File: src/rtl/fetch_pkg.sv
// Shared types and helpers for the queued instruction fetch stage.
package fetch_pkg;

    localparam int unsigned FETCH_XLEN = 32;
    localparam int unsigned IALIGN     = 4;
    localparam logic [31:0] NOP_INSTR  = 32'h0000_0013;

    typedef struct packed {
        logic [FETCH_XLEN-1:0] pc;
        logic [FETCH_XLEN-1:0] instr;
    } fetch_entry_t;

    // Wide enough for any XLEN up to 64; callers size-cast in and out.
    function automatic logic [63:0] align_pc(input logic [63:0] pc);
        return pc & ~64'(IALIGN - 1);
    endfunction

endpackage

File: src/rtl/fetch_queue.sv
// Flushable synchronous FIFO holding fetched {pc, instr} entries; flush beats enq/deq.
module fetch_queue
    import fetch_pkg::*;
#(
    parameter int unsigned DEPTH = 4,
    parameter type entry_t = fetch_entry_t
) (
    input  logic                     clk,
    input  logic                     reset,
    input  logic                     flush_i,
    input  logic                     enq_i,
    input  entry_t                   enq_data_i,
    input  logic                     deq_i,
    output logic [$clog2(DEPTH):0]   count_o,
    output entry_t                   head_o
);

    localparam int unsigned PTR_W = $clog2(DEPTH);
    localparam int unsigned CNT_W = PTR_W + 1;

    entry_t             mem_q [DEPTH];
    logic [PTR_W-1:0]   rd_q, rd_d;
    logic [PTR_W-1:0]   wr_q, wr_d;
    logic [CNT_W-1:0]   cnt_q, cnt_d;
    logic               do_enq;
    logic               do_deq;

    assign do_enq = enq_i && !flush_i;
    assign do_deq = deq_i && !flush_i && (cnt_q != '0);

    always_comb begin
        rd_d  = rd_q;
        wr_d  = wr_q;
        cnt_d = cnt_q;
        if (flush_i) begin
            rd_d  = '0;
            wr_d  = '0;
            cnt_d = '0;
        end else begin
            if (do_enq) wr_d = wr_q + PTR_W'(1);
            if (do_deq) rd_d = rd_q + PTR_W'(1);
            if (do_enq && !do_deq) cnt_d = cnt_q + CNT_W'(1);
            if (!do_enq && do_deq) cnt_d = cnt_q - CNT_W'(1);
        end
    end

    always_ff @(posedge clk) begin
        if (reset) begin
            rd_q  <= '0;
            wr_q  <= '0;
            cnt_q <= '0;
            for (int i = 0; i < int'(DEPTH); i++) mem_q[i] <= '0;
        end else begin
            rd_q  <= rd_d;
            wr_q  <= wr_d;
            cnt_q <= cnt_d;
            if (do_enq) mem_q[wr_q] <= enq_data_i;
        end
    end

    assign count_o = cnt_q;
    assign head_o  = mem_q[rd_q];

    // Upstream credit accounting must make this unreachable.
    assert property (@(posedge clk) disable iff (reset) !(do_enq && cnt_q == CNT_W'(DEPTH)));

endmodule

File: src/rtl/fetch_stage_q.sv
// Instruction fetch stage: PC, credit-limited imem issue, epoch squash of stale reads,
// and a fetch queue feeding Decode through a valid/ready handshake.
module fetch_stage_q
    import fetch_pkg::*;
#(
    parameter int unsigned     XLEN     = FETCH_XLEN,
    parameter logic [XLEN-1:0] RESET_PC = '0,
    parameter int unsigned     QDEPTH   = 4
) (
    input  logic            clk,
    input  logic            reset,
    input  logic            PCSrcE,
    input  logic [XLEN-1:0] PCTargetE,
    input  logic            InstrReadyD,
    output logic            imem_req,
    output logic [XLEN-1:0] imem_addr,
    input  logic [XLEN-1:0] imem_rdata,
    output logic            InstrValidF,
    output logic [XLEN-1:0] InstrF,
    output logic [XLEN-1:0] PCF,
    output logic [XLEN-1:0] PCPlus4F
);

    typedef struct packed {
        logic [XLEN-1:0] pc;
        logic [XLEN-1:0] instr;
    } entry_t;

    localparam int unsigned CNT_W = $clog2(QDEPTH) + 1;

    logic [XLEN-1:0] pc_q, pc_d;
    logic [XLEN-1:0] req_pc_q, req_pc_d;
    logic            inflight_q, inflight_d;
    logic            epoch_q, epoch_d;
    logic            req_epoch_q, req_epoch_d;
    logic            issue;
    logic            resp_ok;
    logic            deq;
    logic [CNT_W-1:0] count;
    entry_t          head;
    entry_t          enq_data;

    // Credits count both queued entries and the read still in flight.
    assign issue   = !reset && !PCSrcE && ((int'(count) + int'(inflight_q)) < int'(QDEPTH));
    assign resp_ok = inflight_q && (req_epoch_q == epoch_q) && !PCSrcE;
    assign deq     = InstrValidF && InstrReadyD;

    assign enq_data.pc    = req_pc_q;
    assign enq_data.instr = imem_rdata;

    always_comb begin
        pc_d        = pc_q;
        epoch_d     = epoch_q;
        req_pc_d    = req_pc_q;
        req_epoch_d = req_epoch_q;
        inflight_d  = issue;
        if (PCSrcE) begin
            pc_d    = XLEN'(align_pc(64'(PCTargetE)));
            epoch_d = ~epoch_q;
        end else if (issue) begin
            pc_d        = pc_q + XLEN'(IALIGN);
            req_pc_d    = pc_q;
            req_epoch_d = epoch_q;
        end
    end

    always_ff @(posedge clk) begin
        if (reset) begin
            pc_q        <= RESET_PC;
            req_pc_q    <= '0;
            inflight_q  <= 1'b0;
            epoch_q     <= 1'b0;
            req_epoch_q <= 1'b0;
        end else begin
            pc_q        <= pc_d;
            req_pc_q    <= req_pc_d;
            inflight_q  <= inflight_d;
            epoch_q     <= epoch_d;
            req_epoch_q <= req_epoch_d;
        end
    end

    fetch_queue #(
        .DEPTH   (QDEPTH),
        .entry_t (entry_t)
    ) u_queue (
        .clk        (clk),
        .reset      (reset),
        .flush_i    (PCSrcE),
        .enq_i      (resp_ok),
        .enq_data_i (enq_data),
        .deq_i      (deq),
        .count_o    (count),
        .head_o     (head)
    );

    assign imem_req    = issue;
    assign imem_addr   = pc_q;
    // Head outputs are forced to zero while reset is held, before the slots are cleared.
    assign InstrValidF = !reset && (count != '0);
    assign InstrF      = reset ? '0 : head.instr;
    assign PCF         = reset ? '0 : head.pc;
    assign PCPlus4F    = PCF + XLEN'(IALIGN);

endmodule

File: config.mk
export PLATFORM = asap7
export DESIGN_NAME = fetch_stage_q
export DESIGN_NICKNAME = d
export VERILOG_FILES = /design/src/rtl/fetch_pkg.sv /design/src/rtl/fetch_queue.sv /design/src/rtl/fetch_stage_q.sv
export SDC_FILE = /design/constraint.sdc
export NUM_CORES = 1
export LEC_CHECK = 0
export BUFFER_PORTS_ARGS = -buffer_cell BUFx2_ASAP7_75t_R
export CAP_MARGIN = 25
export CORE_MARGIN = 2.5
export CORE_UTILIZATION = 64
export CORNER = BC
export DETAILED_ROUTE_END_ITERATION = 8
export PLACE_DENSITY = 0.87
export SLEW_MARGIN = 20
export SYNTH_ARGS = -nofsm -noshare
export SYNTH_HDL_FRONTEND = slang
export SYNTH_HIERARCHICAL = 1
export SYNTH_MINIMUM_KEEP_SIZE = 0
export SYNTH_SLANG_ARGS = --single-unit
File: constraint.sdc
# times in ps, capacitances in fF
create_clock -name clk -period 680 [get_ports clk]
set_input_delay 136 -clock clk [delete_from_list [all_inputs] [get_ports clk]]
set_output_delay 136 -clock clk [all_outputs]
set_load 1 [all_outputs]
==> metrics.md, run 1 <==
| Metric | Value |
|---|---|
| CP required | `between 500 and 600 ps` |
| Worst r2r src | `epoch_q$_SDFFE_PP0P_` |
| Total Power Consumption | `approximately 1.5 mW` |
| Worst slew margin | `between 20% and 30%` |
| Mean number of vias per cell | `just under 8` |
| Highest-count cells in the layout ignoring fill and taps | `DFFHQNx1_ASAP7_75t_R, BUFx2_ASAP7_75t_R, OA21x2_ASAP7_75t_R` |
| Element type at the critical path start | `flip-flop` |
| Largest net degree at the start of global routing | `between 100 and 150` |
| Result of the run | `finished, final reports clean` |
| Num Clock Sinks | `about 330` |
| Multi-input logic area | `about 130 µm²` |
| Crit-path max cell delay | `between 90 and 100 ps` |
| Via count | `approximately 17000` |
| Pin slew with the least headroom to its limit | `roughly 240 ps` |
| I/O pin cnt | `198` |
| Post-route DRC violation count | `0` |
| Fin cells | `between 2000 and 2500` |
| Standard-cell rows | `71` |
| Master cell of the clock root buffer | `BUFx4_ASAP7_75t_R` |
| Fraction of registers with async set/reset | `0%` |
| Maximum fanout along the worst path | `63` |
| Placed inst area | `~250 µm²` |
| List of cells traversed by the critical path | `BUFx3 > NOR2x1 > AO21x1 > AO21x1 > AND5x2 > AND5x1 > AND5x1 > AND3x1 > XOR2x1 > BUFx2` |
| Register share of total power | `51.8%` |
| CTS tree | `built` |
| Number of instances in the synthesized netlist | `between 1500 and 2000` |
| Warning count from the yosys run | `33` |
| Initial core utilization | `around 65%` |
| Crit Path Class | `reg -> out` |
| Post-synthesis share of cell area spent on full adders, half adders and majority gates | `0%` |
| Hold buffer count at CTS | `0` |
| Layout cell share with drive strength beyond 1 | `36.1%` |
| Area Overhead vs Synth | `6.62%` |
| Switching share of total power | `23.0%` |
| Arrival @ worst endpoint | `about 470 ps` |
| Proportion of power drawn by combinational gates | `8.8%` |
| Post-synthesis compound-gate area fraction | `32.9%` |
| Leakage | `roughly 180 nW` |
| Final worst path period need | `slightly above 600 ps` |
| Unrepaired setup endpoints after global routing | `false` |
| Vertical die dimension | `24.5 µm` |
| Worst VDD drop | `roughly 2500 µV` |
| Min-Delay Path Class | `reg -> reg` |
| Cell area after technology mapping | `about 240 µm²` |
| Max Freq | `between 1500 and 2000 MHz` |
| Main combinational cell family by area after synthesis | `compound AO/OA/AOI/OAI gates` |
| Final standard cell area without fillers | `approximately 260 µm²` |
| Clock group share of total power | `39.4%` |
| Buffer and inverter count on the worst path | `2` |
| Delay-heaviest family, CP | `simple AND/OR/NAND/NOR gates` |
| Cts repair resizes | `0` |
| Highest-delay cell along the critical path | `DFFHQNx3_ASAP7_75t_R` |
| Max cap viols | `0` |
| Clock skew | `4.37 ps` |
| H-tree levels | `2` |
| Number of endpoints with negative hold slack in the final report | `0` |
| Tcrit/Tclk final | `between 80% and 90%` |
| Register Area | `approximately 96 µm²` |
| Sequential element share of the synthesized area | `39.2%` |
| Number of antenna-violating nets in the routed design | `0` |
| Fillcell total | `1835` |
| Synth unique cells | `42` |
| Dpl ws | `between 100 and 150 ps` |
| Leading cell type in the layout, fill and taps excluded | `DFFHQNx1_ASAP7_75t_R` |
| Clk pin slew, worst setup/hold paths | `12 ps` |
| Antenna diode instance count | `0` |
| Internal power | `between 1 and 1.5 mW` |
| Simple-Gate Fraction of Synth Area | `between 15 and 20%` |
| Top_reg_cell synth | `DFFHQNx1_ASAP7_75t_R` |
| Fin. max-slew vios | `0` |
| Total overflow reported by the global router | `0` |
| Post-DP HPWL | `3.53 mm` |
| Die boundary width | `around 25 µm` |
| Std-Cell Core Area | `between 300 and 400 µm²` |
| Power density of the placed cells | `between 5000 and 6000 nW/µm²` |
| CTS buffer count | `38` |
| Total track usage | `approximately a tenth` |
| Total of flip-flops plus latches after synthesis | `328` |
| Cell total after placement | `around 2100` |
| Die area | `about 600 µm²` |
| Post-route worst setup slack | `roughly 74 ps` |
| Min-delay src | `u_queue/mem_q[3][4]$_DFFE_PP_` |
| Number of buffers added for setup after CTS | `0` |
| XOR/XNOR Fraction of Synth Area | `2.59%` |
| Aggregate negative setup slack | `0 ps` |
| Average detailed-routed wire length per instance | `approximately 2.4 µm` |
| Gp weighted congestion | `between 0.5 and 0.6` |
| Power dissipated by switching net loads | `about 340 µW` |
| Detailed router's first-iteration violation count | `between 400 and 500` |
| Average size of a mapped cell | `approximately 0.13 µm²` |
| Deepest clock path buffer count | `3` |
| Wire length of the first global-routing pass | `7.99 mm` |
| Kind of capture point of the worst setup path | `output pin` |
| Count of TritonRoute iterations in the first routing pass | `4` |
| Number of nets at the end of the flow | `2081` |
| Number of buffers inserted by port buffering | `approximately 190` |
| Total Wirelength | `between 5 and 6 mm` |
| Final setup violating endpoints | `0` |
| Clock latency reported for the late side of the worst-skew pair | `70 ps` |
| Number of global-route vias before repair | `roughly 15000` |
layout make-up:
type	instances	area share, %
inverters	206	3.49
tie cells	10	0.168
clock buffers	66	3.54
repair buffers	215	6.35
multi-input cells	1214	48.1
flip-flops and latches	328	36.8
well taps	142	1.59
flip-flops by register name, summed over array words and instances (netlist names), named ones only:
signal	cells
u_queue/mem_q	256
imem_addr	30
req_pc_q	30
u_queue/count_o	3
u_queue/rd_q	2
u_queue/wr_q	2
epoch_q	1
inflight_q	1
req_epoch_q	1
Yosys cell counts (2+ instances only):
| cell type | count | share of area (%) |
|---|---|---|
| BUFx4f_ASAP7_75t_R | 13 | 0.62 |
| AND2x2_ASAP7_75t_R | 87 | 3.1 |
| INVx2_ASAP7_75t_R | 2 | 0.048 |
| NOR2x1_ASAP7_75t_R | 88 | 3.2 |
| BUFx4_ASAP7_75t_R | 4 | 0.17 |
| NAND2x1_ASAP7_75t_R | 107 | 3.8 |
| XOR2x1_ASAP7_75t_R | 2 | 0.14 |
| OR2x2_ASAP7_75t_R | 7 | 0.25 |
| BUFx6f_ASAP7_75t_R | 9 | 0.54 |
| NOR3x1_ASAP7_75t_R | 6 | 0.39 |
| OR5x1_ASAP7_75t_R | 5 | 0.24 |
| BUFx3_ASAP7_75t_R | 23 | 0.82 |
| XOR2x2_ASAP7_75t_R | 24 | 1.6 |
| OA21x2_ASAP7_75t_R | 208 | 8.7 |
| BUFx2_ASAP7_75t_R | 123 | 3.7 |
| AO222x2_ASAP7_75t_R | 3 | 0.22 |
| OR3x1_ASAP7_75t_R | 22 | 0.79 |
| OAI21x1_ASAP7_75t_R | 199 | 9.5 |
| AOI22x1_ASAP7_75t_R | 2 | 0.12 |
| AND4x1_ASAP7_75t_R | 8 | 0.33 |
| AND3x1_ASAP7_75t_R | 59 | 2.1 |
| AOI21x1_ASAP7_75t_R | 11 | 0.53 |
| AND5x1_ASAP7_75t_R | 9 | 0.43 |
| AO21x1_ASAP7_75t_R | 178 | 6.4 |
| XNOR2x1_ASAP7_75t_R | 2 | 0.14 |
| OR4x2_ASAP7_75t_R | 3 | 0.14 |
| AO22x1_ASAP7_75t_R | 3 | 0.16 |
| DFFHQNx1_ASAP7_75t_R | 328 | 39 |
| OR4x1_ASAP7_75t_R | 17 | 0.71 |
| INVx1_ASAP7_75t_R | 204 | 3.7 |
| AO32x1_ASAP7_75t_R | 44 | 2.1 |
| OA211x2_ASAP7_75t_R | 100 | 4.8 |
| OAI22x1_ASAP7_75t_R | 2 | 0.12 |
| XNOR2x2_ASAP7_75t_R | 11 | 0.72 |
power by group through the flow:
stage,registers [mW],clock network [mW],logic [mW]
3_5_place_dp,0.786,0,0.128
6_report,0.764,0.581,0.130
2_1_floorplan,0.782,0,0.103
5_1_grt,0.764,0.608,0.135
3_3_place_gp,0.786,0,0.127
4_1_cts,0.764,0.584,0.129
worst paths after layout:
check | endpoint | slack [ps] | cells after the start
hold / removal | u_queue/mem_q[3][4]$_DFFE_PP_ | 45 | 2
setup / recovery | PCPlus4F[31] | 74 | 10
hold reg to reg | u_queue/mem_q[3][4]$_DFFE_PP_ | 45 | 2
setup reg to reg | u_queue/mem_q[2][39]$_SDFFCE_PN0P_ | 319 | 8
stage by stage:
stage	hold slack (ps)	util, %
3_3_place_gp	44.4	67.3
3_5_place_dp	44.6	67.3
6_report	45.2	69.8
4_1_cts	44.8	69.8
2_1_floorplan	39.0	-
5_1_grt	46.2	69.8
tightest hold or removal path, stage by stage, from the launching register on:
cell and delay, ps:
DFFHQNx1_ASAP7_75t_R 35, INVx1_ASAP7_75t_R 7, AO21x1_ASAP7_75t_R 15
cell families (layout without fill, tap and decap cells):
group | Yosys count | count (layout)
DFF | 328 | 328
buffers and inverters | 378 | 487
AOI/OAI and AO/OA | 753 | 753
and+or+nand+nor | 422 | 422
xor gates and xnor gates | 39 | 39
other | 1 | 10
routing by layer:
metal	routed length, µm	part of all wire (%)	up-vias	global-route usage (%)
M3	2550	49	1048	20.2
M6	0	0	0	0
M4	601	12	164	3.89
M2	1930	37	9364	22.0
M5	120	2.3	0	1.57
M1	-	-	6727	-
M7	0	0	-	0
No activity file was read; power rests on OpenSTA's default activity.
==> run 2: changes to the inputs <==
--- a/config.mk
+++ b/config.mk
@@ -6,12 +6,11 @@
 export NUM_CORES = 1
 export LEC_CHECK = 0
 export BUFFER_PORTS_ARGS = -buffer_cell BUFx2_ASAP7_75t_R
-export CAP_MARGIN = 25
-export CORE_MARGIN = 2.5
 export CORE_UTILIZATION = 64
 export CORNER = BC
 export DETAILED_ROUTE_END_ITERATION = 8
 export PLACE_DENSITY = 0.87
+export RECOVER_POWER = 100
 export SLEW_MARGIN = 20
 export SYNTH_ARGS = -nofsm -noshare
 export SYNTH_HDL_FRONTEND = slang
==> metrics.md, run 2 (synthesis results as in run 1) <==
| Metric | Value |
|---|---|
| Aggregate negative setup slack | `0 ps` |
| Crit-path max cell delay | `approximately 97 ps` |
| Buffer and inverter count on the worst path | `3` |
| Number of flip-flops in the largest register | `approximately 260` |
| Fin. max-slew vios | `0` |
| Total Power Consumption | `about 1.5 mW` |
| Std-Cell Core Area | `between 300 and 400 µm²` |
| Area Overhead vs Synth | `6.33%` |
| Vertical die dimension | `roughly 22 µm` |
| Fillcell total | `just under 2000` |
| Element type at the critical path start | `flip-flop` |
| Total track usage | `about an eighth` |
| Maximum fanout along the worst path | `67` |
| Number of buffers inserted by port buffering | `approximately 190` |
| Deepest clock path buffer count | `3` |
| Post-route DRC violation count | `0` |
| Clock skew | `~7 ps` |
| Standard-cell rows | `between 70 and 80` |
| Top reg by flops | `u_queue/mem_q` |
| Worst slew margin | `4.16%` |
| Register Area | `approximately 96 µm²` |
| Via count | `17200` |
| Worst VDD drop | `2030 µV` |
| Clock latency reported for the late side of the worst-skew pair | `72 ps` |
| Gp weighted congestion | `approximately 0.55` |
| Highest-count cells in the layout ignoring fill and taps | `DFFHQNx1_ASAP7_75t_R, BUFx2_ASAP7_75t_R, OA21x2_ASAP7_75t_R` |
| Worst slack on hold paths | `45.3 ps` |
| Tcrit/Tclk final | `roughly 93%` |
| Cell repeated most along the worst path | `BUFx2_ASAP7_75t_R` |
| Total overflow reported by the global router | `0` |
| Antenna diode instance count | `0` |
| CTS tree | `built` |
| Max cap viols | `0` |
| Fin cells | `2183` |
| Result of the run | `finished, final reports clean` |
| I/O pin cnt | `around 200` |
| Power density of the placed cells | `5680 nW/µm²` |
| H-tree levels | `2` |
| Cts repair resizes | `0` |
| Kind of capture point of the worst setup path | `output pin` |
| Layout cell share with drive strength beyond 1 | `between 30% and 40%` |
| Max Freq | `between 1500 and 2000 MHz` |
| Pin slew with the least headroom to its limit | `307 ps` |
| Number of nets at the end of the flow | `~2100` |
| Post-DP HPWL | `about 3.1 mm` |
| Cell total after placement | `about 2100` |
| CP required | `~540 ps` |
| Largest net degree at the start of global routing | `109` |
| Number of antenna-violating nets in the routed design | `0` |
| Mean number of vias per cell | `approximately 7.9` |
| List of cells traversed by the critical path | `BUFx2 > BUFx2 > OA211x2 > AO21x1 > AND2x2 > BUFx2` |
| Initial core utilization | `approximately 64%` |
| CTS buffer count | `38` |
| Number of global-route vias before repair | `between 15000 and 20000` |
| Die area | `between 400 and 500 µm²` |
| Number of endpoints with negative hold slack in the final report | `0` |
| Leakage | `~180 nW` |
| Min-Delay Path Class | `reg -> reg` |
| Leading cell type in the layout, fill and taps excluded | `DFFHQNx1_ASAP7_75t_R` |
| Wire length of the first global-routing pass | `7.63 mm` |
| Arrival @ worst endpoint | `between 400 and 500 ps` |
| Delay-heaviest family, CP | `buffers and inverters` |
| Highest-delay cell along the critical path | `DFFHQNx3_ASAP7_75t_R` |
| Multi-input logic area | `125 µm²` |
| Number of buffers added for setup after CTS | `0` |
| Crit Path Class | `reg -> out` |
| Total Wirelength | `4.83 mm` |
| Final worst path period need | `631 ps` |
| Average detailed-routed wire length per instance | `about 2.2 µm` |
| Master cell of the clock root buffer | `BUFx4_ASAP7_75t_R` |
| Die boundary width | `21.5 µm` |
| Count of TritonRoute iterations in the first routing pass | `4` |
| Num Clock Sinks | `328` |
| Clk pin slew, worst setup/hold paths | `12 ps` |
| Final setup violating endpoints | `0` |
| Unrepaired setup endpoints after global routing | `false` |
| Detailed router's first-iteration violation count | `452` |
| Hold buffer count at CTS | `0` |
run 2: cell types whose count changed in the layout (fill, tap and decap cells not counted), sizes merged:
| cell | before | now |
|---|---|---|
| BUF | 281 | 279 |
| INV | 206 | 208 |
run 2: final cells by class:
cell class              instances  share of cell area, %
multi-input cells            1214                   48.2
flip-flops and latches        328                   36.9
repair buffers                212                   6.10
clock buffers                  67                   3.51
inverters                     206                   3.47
well taps                     144                   1.62
tie cells                      10                  0.169
clock inverters                 2                 0.0562
run 2: per-layer routing:
metal | share of wire, % | vias to the layer above | routed length, µm | global-route usage, %
M1 | - | 6722 | - | -
M6 | 0 | 0 | 0 | 0
M4 | 12 | 162 | 571 | 3.07
M3 | 50 | 1154 | 2400 | 26.0
M5 | 2.8 | 0 | 136 | 2.52
M7 | 0 | - | 0 | 0
M2 | 36 | 9207 | 1720 | 28.3
run 2: worst paths after layout:
path	slack, ps	to	start	cells after the start
worst max-delay path	49	InstrF[18]	flip-flop	6
worst min-delay path	45	u_queue/mem_q[3][25]$_DFFE_PP_	u_queue/mem_q[3][25]$_DFFE_PP_	2
worst max register to register	194	u_queue/mem_q[2][24]$_SDFFCE_PN0P_	epoch_q$_SDFFE_PP0P_	7
worst min register to register	45	u_queue/mem_q[3][25]$_DFFE_PP_	u_queue/mem_q[3][25]$_DFFE_PP_	2
run 2: power breakdown:
| part | switching [mW] | leakage [nW] | internal [mW] |
|---|---|---|---|
| combinational | 0.0704 | 114 | 0.0602 |
| sequential | 0.0142 | 54.0 | 0.749 |
| clock | 0.259 | 7.49 | 0.320 |
run 2: tightest hold or removal path, stage by stage, from the launching register on:
cell	delay [ps]
DFFHQNx1_ASAP7_75t_R	35
INVx1_ASAP7_75t_R	7
AO21x1_ASAP7_75t_R	15
run 2: through the flow:
step	util [%]	setup WS, ps	area [µm²]
final	68.4	48.8	259
after floorplan	-	227	244
after global placement	66.1	167	250
after global routing	68.4	36.1	259
after CTS	68.5	84.3	260
after detailed placement	66.1	163	250
==> run 3: changes to the inputs <==
--- a/config.mk
+++ b/config.mk
@@ -5,11 +5,12 @@
 export SDC_FILE = /design/constraint.sdc
 export NUM_CORES = 1
 export LEC_CHECK = 0
+export ABC_AREA = 1
 export BUFFER_PORTS_ARGS = -buffer_cell BUFx2_ASAP7_75t_R
-export CORE_UTILIZATION = 64
+export CORE_UTILIZATION = 65
 export CORNER = BC
 export DETAILED_ROUTE_END_ITERATION = 8
-export PLACE_DENSITY = 0.87
+export PLACE_DENSITY = 0.88
 export RECOVER_POWER = 100
 export SLEW_MARGIN = 20
 export SYNTH_ARGS = -nofsm -noshare
==> metrics.md, run 3 <==
| Metric | Value |
|---|---|
| Deepest clock path buffer count | `3` |
| Detailed router's first-iteration violation count | `about 250` |
| Number of buffers inserted by port buffering | `just under 200` |
| Total track usage | `13.2%` |
| Element type at the critical path start | `primary input` |
| Mean number of vias per cell | `7.63` |
| Wire length of the first global-routing pass | `~8 mm` |
| Num Clock Sinks | `328` |
| Post-route worst setup slack | `approximately 74 ps` |
| Average size of a mapped cell | `0.127 µm²` |
| Core utilization of the finished layout | `69.8%` |
| Area Overhead vs Synth | `6.07%` |
| Number of instances in the synthesized netlist | `around 2000` |
| Fraction of registers with async set/reset | `0%` |
| Aggregate negative setup slack | `0 ps` |
| Standard-cell rows | `a little over 70` |
| Maximum fanout along the worst path | `65` |
| Kind of capture point of the worst setup path | `flip-flop` |
| Violated checks | `max-capacitance violations` |
| Warning count from the yosys run | `33` |
| Vertical die dimension | `around 22 µm` |
| Number of antenna-violating nets in the routed design | `0` |
| Number of nets at the end of the flow | `~2200` |
| Antenna diode instance count | `0` |
| Highest-count cells in the layout ignoring fill and taps | `DFFHQNx1_ASAP7_75t_R, NAND2x1_ASAP7_75t_R, AO21x1_ASAP7_75t_R` |
| Number of buffers added for setup after CTS | `0` |
| Fin. max-slew vios | `0` |
| Hold buffer count at CTS | `0` |
| Leading cell type by number of instances after synthesis | `DFFHQNx1_ASAP7_75t_R` |
| Result of the run | `finished with violations` |
| Switching share of total power | `between 20% and 30%` |
| Post-route DRC violation count | `0` |
| Worst VDD drop | `2220 µV` |
| Worst r2r src | `epoch_q$_SDFFE_PP0P_` |
| CP required | `~740 ps` |
| Clock skew | `roughly 5.8 ps` |
| Max Freq | `1650 MHz` |
| Cell area after technology mapping | `250 µm²` |
| Power density of the placed cells | `5510 nW/µm²` |
| Post-DP HPWL | `3.41 mm` |
| Number of flip-flops in the largest register | `between 200 and 300` |
| Power dissipated by switching net loads | `around 350 µW` |
| Total overflow reported by the global router | `0` |
| Initial core utilization | `about two thirds` |
| Total Power Consumption | `approximately 1.5 mW` |
| Top reg by flops | `u_queue/mem_q` |
| Leading cell type in the layout, fill and taps excluded | `DFFHQNx1_ASAP7_75t_R` |
| Largest net degree at the start of global routing | `around 130` |
| Synth unique cells | `35` |
| Unrepaired setup endpoints after global routing | `false` |
| CTS tree | `built` |
| Number of endpoints with negative hold slack in the final report | `0` |
| Cell depth of the worst flop-to-flop path | `8` |
| Internal power | `1.11 mW` |
| Clk pin slew, worst setup/hold paths | `about 11 ps` |
| Cts repair resizes | `0` |
| Count of TritonRoute iterations in the first routing pass | `4` |
| Die boundary width | `approximately 22 µm` |
| Cell type with the largest total area after synthesis | `DFFHQNx1_ASAP7_75t_R` |
| H-tree levels | `2` |
| Die area | `roughly 470 µm²` |
| Register share of total power | `52.0%` |
| Clock latency reported for the late side of the worst-skew pair | `about 72 ps` |
| Synth top area cells | `DFFHQNx1_ASAP7_75t_R, NAND2x1_ASAP7_75t_R, AO21x1_ASAP7_75t_R` |
| Proportion of power drawn by combinational gates | `~9.0%` |
| I/O pin cnt | `about 200` |
| Final worst path period need | `between 600 and 700 ps` |
| Final standard cell area without fillers | `around 270 µm²` |
| Tcrit/Tclk final | `89.2%` |
| Fillcell total | `~2000` |
| Arrival @ worst endpoint | `around 670 ps` |
| Max cap viols | `1` |
| Layout cell share with drive strength beyond 1 | `approximately a quarter` |
| CP startpoint | `PCSrcE` |
| Commonest cells in the synthesized netlist | `DFFHQNx1_ASAP7_75t_R, NAND2x1_ASAP7_75t_R, AO21x1_ASAP7_75t_R` |
| Master cell of the clock root buffer | `BUFx4_ASAP7_75t_R` |
| Placed inst area | `roughly 260 µm²` |
| Crit Path Class | `in -> reg` |
| Leakage | `162 nW` |
| Number of global-route vias before repair | `16500` |
| Average detailed-routed wire length per instance | `2.27 µm` |
| CTS buffer count | `38` |
| Reg-to-reg slack, setup | `between 100 and 150 ps` |
| Std-Cell Core Area | `approximately 380 µm²` |
| Worst reg2reg path endpoint | `u_queue/mem_q[2][52]$_SDFFCE_PN0P_` |
| Worst slew margin | `under 10%` |
| Min-Delay Path Class | `reg -> reg` |
| Top_reg_cell synth | `DFFHQNx1_ASAP7_75t_R` |
| Pin slew with the least headroom to its limit | `about 310 ps` |
| Gp weighted congestion | `about 0.57` |
| Proportion of netlist area held by the largest area contributor | `approximately two fifths` |
| Dpl ws | `between 150 and 200 ps` |
| Critical path destination | `u_queue/mem_q[2][52]$_SDFFCE_PN0P_` |
| Sequential element share of the synthesized area | `a little under two fifths` |
| Via count | `around 17000` |
| Final setup violating endpoints | `0` |
| Total of flip-flops plus latches after synthesis | `328` |
| Total Wirelength | `just over 5 mm` |
| Clock group share of total power | `39.0%` |
run 3: changes by cell type in the layout (fill, tap and decap cells not counted), moves of 15 or more:
cell                 previous run  this run
AOI21x1_ASAP7_75t_R            11        79
OA211x2_ASAP7_75t_R           100        12
OAI21x1_ASAP7_75t_R           199       154
OAI22x1_ASAP7_75t_R             2        67
AO21x1_ASAP7_75t_R            178       270
OR3x1_ASAP7_75t_R              22         4
NAND2x1_ASAP7_75t_R           107       316
AND3x1_ASAP7_75t_R             60        36
OR4x1_ASAP7_75t_R              17         2
AO32x1_ASAP7_75t_R             44         0
AO22x1_ASAP7_75t_R              3        31
OA21x2_ASAP7_75t_R            208        73
run 3: critical path, cell delays in order:
cell and delay, ps:
BUFx2_ASAP7_75t_R 13, BUFx2_ASAP7_75t_R 51, INVx1_ASAP7_75t_R 29, NAND2x1_ASAP7_75t_R 24
OR4x2_ASAP7_75t_R 35, BUFx6f_ASAP7_75t_R 34, NAND2x1_ASAP7_75t_R 170, BUFx2_ASAP7_75t_R 96
OAI22x1_ASAP7_75t_R 24
run 3: how the worst min path moves through the flow:
stage                                       startpoint                                  to  slack, ps  cells after the start
finish              u_queue/mem_q[2][39]$_SDFFCE_PN0P_  u_queue/mem_q[2][39]$_SDFFCE_PN0P_         34                      1
global route        u_queue/mem_q[2][11]$_SDFFCE_PN0P_  u_queue/mem_q[2][11]$_SDFFCE_PN0P_         35                      1
CTS                 u_queue/mem_q[2][36]$_SDFFCE_PN0P_  u_queue/mem_q[2][36]$_SDFFCE_PN0P_         35                      1
detailed placement   u_queue/mem_q[2][4]$_SDFFCE_PN0P_   u_queue/mem_q[2][4]$_SDFFCE_PN0P_         34                      1
global placement     u_queue/mem_q[2][5]$_SDFFCE_PN0P_   u_queue/mem_q[2][5]$_SDFFCE_PN0P_         34                      1
floorplan            u_queue/mem_q[2][0]$_SDFFCE_PN0P_   u_queue/mem_q[2][0]$_SDFFCE_PN0P_         33                      1
run 3: kinds of logic after synthesis:
family | share of synthesized area [%]
other | 0.0175
and+or+nand+nor | 20.3
DFF | 38.2
AOI/OAI and AO/OA | 30.3
xor gates and xnor gates | 1.99
buffers and inverters | 9.10
run 3: stage by stage:
step / std cells / hold slack, ps
2_1_floorplan: 1976 / 33.4
3_3_place_gp: 2193 / 34.0
3_5_place_dp: 2193 / 34.4
4_1_cts: 2257 / 34.7
5_1_grt: 2257 / 35.3
6_report: 2257 / 34.5
run 3: power groups by stage:
stage | sequential [mW] | combinational [mW] | clock, mW
floorplan | 0.781 | 0.112 | 0
global placement | 0.783 | 0.129 | 0
detailed placement | 0.784 | 0.130 | 0
CTS | 0.762 | 0.130 | 0.572
global route | 0.762 | 0.137 | 0.596
finish | 0.762 | 0.131 | 0.571
run 3: final cells by class:
type / count / area (µm²) / share of cell area, %
sequential: 328 / 95.7 / 36.0
multi-input combinational: 1296 / 132 / 49.6
timing repair buffer: 209 / 15.5 / 5.83
clock inverter: 1 / 0.0729 / 0.0275
inverter: 206 / 9.08 / 3.42
clock buffer: 63 / 8.88 / 3.35
tie: 10 / 0.437 / 0.165
tap: 144 / 4.20 / 1.58
run 3: routing by layer:
layer	track usage [%]	vias up	routed length (µm)
M7	0	-	0
M6	0	0	0
M5	2.27	2	112
M4	3.13	140	601
M3	27.4	1085	2520
M2	31.1	9298	1890
M1	-	6701	-
